--- config.mk ---
export PLATFORM = ihp-sg13g2
export DESIGN_NAME = merge_stream_reader
export DESIGN_NICKNAME = d
export VERILOG_FILES = /design/src/rtl/merge_stream_reader.sv
export SDC_FILE = /design/constraint.sdc
export NUM_CORES = 2
export LEC_CHECK = 0
export ABC_AREA = 0
export BUFFER_PORTS_ARGS = -buffer_cell sg13g2_buf_2
export CAP_MARGIN = 20
export CORE_ASPECT_RATIO = 0.75
export CORE_UTILIZATION = 55
export DETAILED_ROUTE_END_ITERATION = 12
export PLACE_DENSITY_LB_ADDON = 0.3
export SYNTH_ARGS = -nofsm -noshare
export SYNTH_HDL_FRONTEND = slang
export SYNTH_SLANG_ARGS = --single-unit
--- constraint.sdc ---
create_clock -name clk -period 35 [get_ports clk]
set_input_delay 8.75 -clock clk [delete_from_list [all_inputs] [get_ports clk]]
set_output_delay 8.75 -clock clk [all_outputs]
set_load 0.01 [all_outputs]
--- src/rtl/merge_stream_reader.sv ---
// Captures one sorted 2n-element vector and streams it out one element per valid/ready handshake.
// First element is valid 1 cycle after start. out_ready=0 holds data, index and valid stable.
module merge_stream_reader #(
  parameter int WIDTH = 3,
  parameter int n     = 128,
  localparam int IDXW = $clog2(2*n)
) (
  input  logic                   clk,
  input  logic                   rst,
  input  logic                   start,
  input  logic                   order,
  input  logic [2*n*WIDTH-1:0]   in_vec,
  output logic [WIDTH-1:0]       out_data,
  output logic [IDXW-1:0]        out_index,
  output logic                   out_valid,
  input  logic                   out_ready,
  output logic                   out_last,
  output logic                   busy,
  output logic                   done
);

  localparam logic [IDXW-1:0] LAST_IDX = IDXW'(2*n-1);

  typedef enum logic [1:0] {
    S_IDLE   = 2'd0,
    S_STREAM = 2'd1,
    S_DONE   = 2'd2
  } state_t;

  typedef logic [2*n-1:0][WIDTH-1:0] vec_t;

  state_t           state_q, state_d;
  vec_t             shadow_q, shadow_d;
  logic             order_q, order_d;
  logic [IDXW-1:0]  cnt_q, cnt_d;
  logic [WIDTH-1:0] out_data_q, out_data_d;

  vec_t             in_elems;
  logic [IDXW-1:0]  cnt_next;
  logic             at_last;

  assign in_elems = in_vec;
  assign cnt_next = order_q ? (cnt_q - 1'b1) : (cnt_q + 1'b1);
  assign at_last  = order_q ? (cnt_q == '0) : (cnt_q == LAST_IDX);

  always_comb begin
    state_d    = state_q;
    shadow_d   = shadow_q;
    order_d    = order_q;
    cnt_d      = cnt_q;
    out_data_d = out_data_q;
    unique case (state_q)
      S_IDLE: begin
        if (start) begin
          shadow_d   = in_elems;
          order_d    = order;
          cnt_d      = order ? LAST_IDX : '0;
          // Preload the first element straight from the capture so it is valid on the first STREAM cycle.
          out_data_d = order ? in_elems[LAST_IDX] : in_elems[0];
          state_d    = S_STREAM;
        end
      end
      S_STREAM: begin
        if (out_ready) begin
          if (at_last) begin
            state_d = S_DONE;
          end else begin
            cnt_d      = cnt_next;
            out_data_d = shadow_q[cnt_next];
          end
        end
      end
      S_DONE: begin
        state_d = S_IDLE;
      end
      default: begin
        state_d = S_IDLE;
      end
    endcase
  end

  always_ff @(posedge clk or posedge rst) begin
    if (rst) begin
      state_q    <= S_IDLE;
      shadow_q   <= '0;
      order_q    <= 1'b0;
      cnt_q      <= '0;
      out_data_q <= '0;
    end else begin
      state_q    <= state_d;
      shadow_q   <= shadow_d;
      order_q    <= order_d;
      cnt_q      <= cnt_d;
      out_data_q <= out_data_d;
    end
  end

  assign out_data  = out_data_q;
  assign out_index = cnt_q;
  assign out_valid = (state_q == S_STREAM);
  assign out_last  = (state_q == S_STREAM) && at_last;
  assign busy      = (state_q == S_STREAM) || (state_q == S_DONE);
  assign done      = (state_q == S_DONE);

endmodule

Word-level counts from Yosys, hierarchy flattened
Cells that the tools add are included.
{ "totals": {"ff_bits": 782, "wordCells": 296, "output_inout_bits": 15, "in_bits": 773} }
{ "classes": {"eq_ne": 7, "mux": 18, "magnitude_cmp": 1, "add_sub_neg": 2, "n_reduce_logical": 8} }
{ "op_table": {"columns": ["op", "n"], "rows": [
  ["$mux 8", 5],
  ["$bmux 3 s8", 1],
  ["$pmux 8 s2", 1],
  ["$mux 3", 5],
  ["$lt 8x9->1 const B", 1],
  ["$add 8x1->8 const B", 1],
  ["$eq 8x8->1 const B", 1],
  ["$logic_not 8->1", 1],
  ["$sub 8x1->8 const B", 1],
  ["$mux 2", 3],
  ["$pmux 3 s2", 1],
  ["$ne 2x1->1 const B", 2],
  ["$ne 2x2->1 const B", 2],
  ["$pmux 2 s2", 1],
  ["$reduce_and 4->1", 1],
  ["$reduce_and 3->1", 1],
  ["$eq 2x1->1 const B", 1],
  ["$eq 2x2->1 const B", 1],
  ["$logic_not 2->1", 1],
  ["$reduce_and 2->1", 1],
  ["$reduce_bool 2->1", 1],
  ["$logic_and 1x1->1", 1],
  ["$logic_or 1x1->1", 1],
  ["$mux 1", 1]
]} }

Logic depth before layout (Yosys ltp)
{ "depth": {"ltp_word": 7, "mapped_depth": 15, "ltp_nobuf": 9} }

Worst setup path before layout
Ideal clock, no wire load.
{ "synth_path": {"path_type": "in2reg", "start": "in start", "end": "reg shadow_q[627] (netlist name)", "arrival_ps": 9691, "setup_time_ps": 122, "path_buffers": 4, "path_slack_ps": 25187, "path_stages": 7, "required_time_ps": 34878, "path_cell_list": "nand2b_1 > nor2_1 > buf_1 > buf_2 > buf_2 > buf_1 > mux2_1"} }
{ "synth_between": {"elab_chain_len": 1} }
{ "synth_lines": {"columns": ["item", "line", "text"], "rows": [
  ["start: declaration", "10", "input logic start,"],
  ["$reduce_and 2->1 (no line)", null, null],
  ["end signal: assignment", "91", "shadow_q <= shadow_d;"],
  ["end: declaration", "33", "vec_t shadow_q, shadow_d;"]
]} }
Every way passes these cells.
A chain may end at the register's enable or synchronous reset.

Final worst setup path
{ "layout_path": {"start": "in start", "end": "reg shadow_q[319] (netlist name)"} }
Same word-level chain as after synthesis.

==> impl_metrics.py <==
metrics = {
    "power_and_ir_drop": {
        "p_per_area_nw_per_um2": 52.1,
        "peakVddDrop_v": 0.00163,
        "p_leak_nw": 3120,
    },
    "sta": {
        "drv_fanout": 1,
        "rsz0062_at_grt": "false",
        "slew_viol_final": 0,
        "fmax_ghz": 0.0911,
        "hold_ws_ns": 0.305,
        "final.min_clock_period_ns": 10.98,
        "finClkSkew_ns": 0.00904,
        "tightest_slew_ns": 0.556,
        "fin_tns_setup_ns": 0,
        "finalSetupViolCount": 0,
        "maxSlewHeadroom": 0.778,
        "hold_violations": 0,
        "fin_crit_sh": 0.314,
    },
    "critical_path": {
        "cp-end-kind": "flip-flop",
        "crit_fanout": 8,
        "crit_family": "buffers and inverters",
        "reg2regPathDepth": 13,
        "crit_required_ns": 35.23,
        "arrival_ns": 11.21,
        "reg2reg_to": "out_data[1]",
        "crit_chain": "buf_2 > nand2b_1 > nor2_1 > buf_1 > buf_1 > buf_1 > buf_1 > buf_1 > buf_1 > buf_1 > buf_1 > mux2_1",
        "cp_slowest_cell": "buf_1",
        "cp-start-kind": "primary input",
        "critPathKind": "in -> reg",
        "path_buf_inv": 9,
        "r2r-start": "order_q",
        "max_stage_delay_ns": 0.26,
        "worst_path_most_repeated_cell": "buf_1",
        "r2r_setup_slack_ns": 30.99,
    },
    "grt": {
        "grt_pass1_vias": 25700,
        "antenna_found_initial": 0,
        "grt_max_degree": 17,
        "grt_first_pass_wirelength_mm": 224,
        "grt-ovfl-total": 0,
        "grt_util_all_layers": 0.138,
    },
    "outcome": {
        "violations": "fanout limit",
        "status": "finished with violations",
    },
    "cells_and_area": {
        "multi_input_area_sq_um": 25000,
        "final-seq-area_sq_um": 38300,
        "synthToLayoutAreaGrowth_pct": 20.9,
        "drive_gt1_frac": 0.285,
        "n_antenna_cell": 0,
        "nFillCells": 4706,
        "finalInstanceArea_sq_um": 78900,
        "nets": 4026,
    },
    "clock_network": {
        "cts.sinks": 782,
        "cts-hold-fix-buffers": 0,
        "cts_tree": "done",
        "postCtsSetupBuffers": 0,
        "clkTransAtPathRegs_ns": 0.02,
        "cts_buffers": 115,
        "cts-root-buf": "buf_16",
        "clock_latency_ns": 0.35,
        "cts.repair.resized": 0,
        "max-clock-path-buffers": 3,
        "cts_max_level": 4,
    },
    "synthesis": {
        "ys_warn_count": 1,
        "synth_top_flop_cell": "dfrbpq_1",
        "ys_seq_area_frac": 0.587,
        "netlist_area_sq_um": 65200,
        "synth_top_cell_area_share": 0.587,
        "synth.avg_cell_area_sq_um": 30.0,
        "ys_types": 34,
        "synth_top_area_cell": "dfrbpq_1",
        "synth_area_leaders": "dfrbpq_1, mux2_1, mux4_1, buf_1, buf_4",
        "synth_nets": 2949,
        "synth_seq_cells": 782,
        "synthCells": 2176,
    },
    "drt": {
        "ant_nets": 0,
        "vias": 23700,
        "via_per_inst": 7.25,
        "drt_iter0_drc": 1478,
        "wl_per_cell_um": 48.5,
        "route.detailed.drc": 0,
        "first_pass_iters": 5,
        "wl_mm": 158,
    },
    "floorplanning": {
        "row_count": 78,
        "die-area_sq_um": 144000,
        "n_tap_cell": 0,
        "start_util": 0.557,
        "io_pins": 788,
        "die_w_um": 433,
        "die_y_um": 333,
        "core_area_sq_um": 117000,
    },
    "flow_run": {
        "max_cap_violations": 0,
    },
    "min_path": {
        "min_path_cells": 2,
        "hold_path_class": "reg -> reg",
        "holdCritStartpoint": "out_data[2]",
        "whs_endpoint": "out_data[2]",
    },
    "placement": {
        "dp_hpwl_mm": 129,
        "dpl-instance-area_sq_um": 73000,
        "portBuffers": 787,
        "gp_congestion": 0.581,
    },
}
-- cell type report --
class / count / area share
Clock buffer: 129 / 0.0742
Multi-Input combinational cell: 1209 / 0.317
Inverter: 13 / 0.000897
Clock inverter: 1 / 0.0000920
Timing Repair Buffer: 1132 / 0.122
Sequential cell: 782 / 0.486
-- per-layer routing --
| layer | track usage | wire, um | vias up |
|---|---|---|---|
| Metal1 | - | - | 11300 |
| Metal2 | 0.351 | 87000 | 11800 |
| Metal3 | 0.208 | 66700 | 529 |
| Metal4 | 0.00534 | 4640 | 0 |
| Metal5 | 0 | 0 | - |
-- flip-flops by register name (all words and copies together) (netlist names) --
| signal | flops |
|---|---|
| out_data | 3 |
| shadow_q | 768 |
| state_q | 2 |
| out_index | 8 |
| order_q | 1 |
-- per-stage QoR --
stage | cells | worst slack [ns] | utilization | power [mW]
after floorplan | 2176 | 12.94 | - | 3.02
after CTS | 3266 | 24.05 | 0.674 | 4.11
after global placement | 3136 | 23.78 | 0.624 | 3.27
after detailed placement | 3136 | 23.63 | 0.624 | 3.30
after global routing | 3266 | 23.84 | 0.674 | 4.25
final | 3266 | 24.02 | 0.674 | 4.11
-- worst max-delay path by stage --
stage                      from            end  cells after the start
after CTS                 start  shadow_q[319]                     12
after detailed placement  start  shadow_q[291]                     12
after global placement    start  shadow_q[301]                     12
final                     start  shadow_q[319]                     12
after global routing      start  shadow_q[319]                     12
after floorplan             rst        order_q                      1
-- worst reg2reg max path, delay by kind of cell (launching register included) --
kind	cells	stage delay, ns
muxes	2	0.64
xor gates and xnor gates	1	0.45
DFF	1	0.28
AOI/OAI and AO/OA	1	0.10
and+or+nand+nor	3	0.32
buffers and inverters	6	2.09
-- cell usage after synthesis, types with 11 or more instances --
cell type	count
a21oi_1	12
buf_4	25
o21ai_1	28
xnor2_1	11
dfrbpq_1	782
nor4_1	14
inv_1	13
mux4_1	234
nand4_1	13
nor2_1	20
buf_1	108
nand2_1	26
buf_8	14
nand3_1	16
buf_2	21
mux2_1	779
-- report_power, final --
group	switching, mW	internal (mW)
Clock	0.269	0.534
Sequential	0.163	1.80
Combinational	0.555	0.784
-- logic make-up (layout without fill, tap and decap cells) --
group | count (synthesis) | after routing | synth area share
flops | 782 | 782 | 0.587
mux | 1013 | 1013 | 0.353
xor+xnor | 12 | 12 | 0.00267
simple gates | 129 | 129 | 0.0187
buf+inv | 185 | 1275 | 0.0294
compound gates | 55 | 55 | 0.00837
-- placed cells by master (no fill, tap or decap), types with 12 or more instances in the layout --
cell	n
buf_2	787
dfrbpq_1	782
mux2_1	779
buf_1	345
mux4_1	234
buf_16	129
o21ai_1	28
nand2_1	26
nor2_1	20
nand3_1	16
nor4_1	14
inv_1	13
nand4_1	13
a21oi_1	12
(Power assumes the default switching activity.)
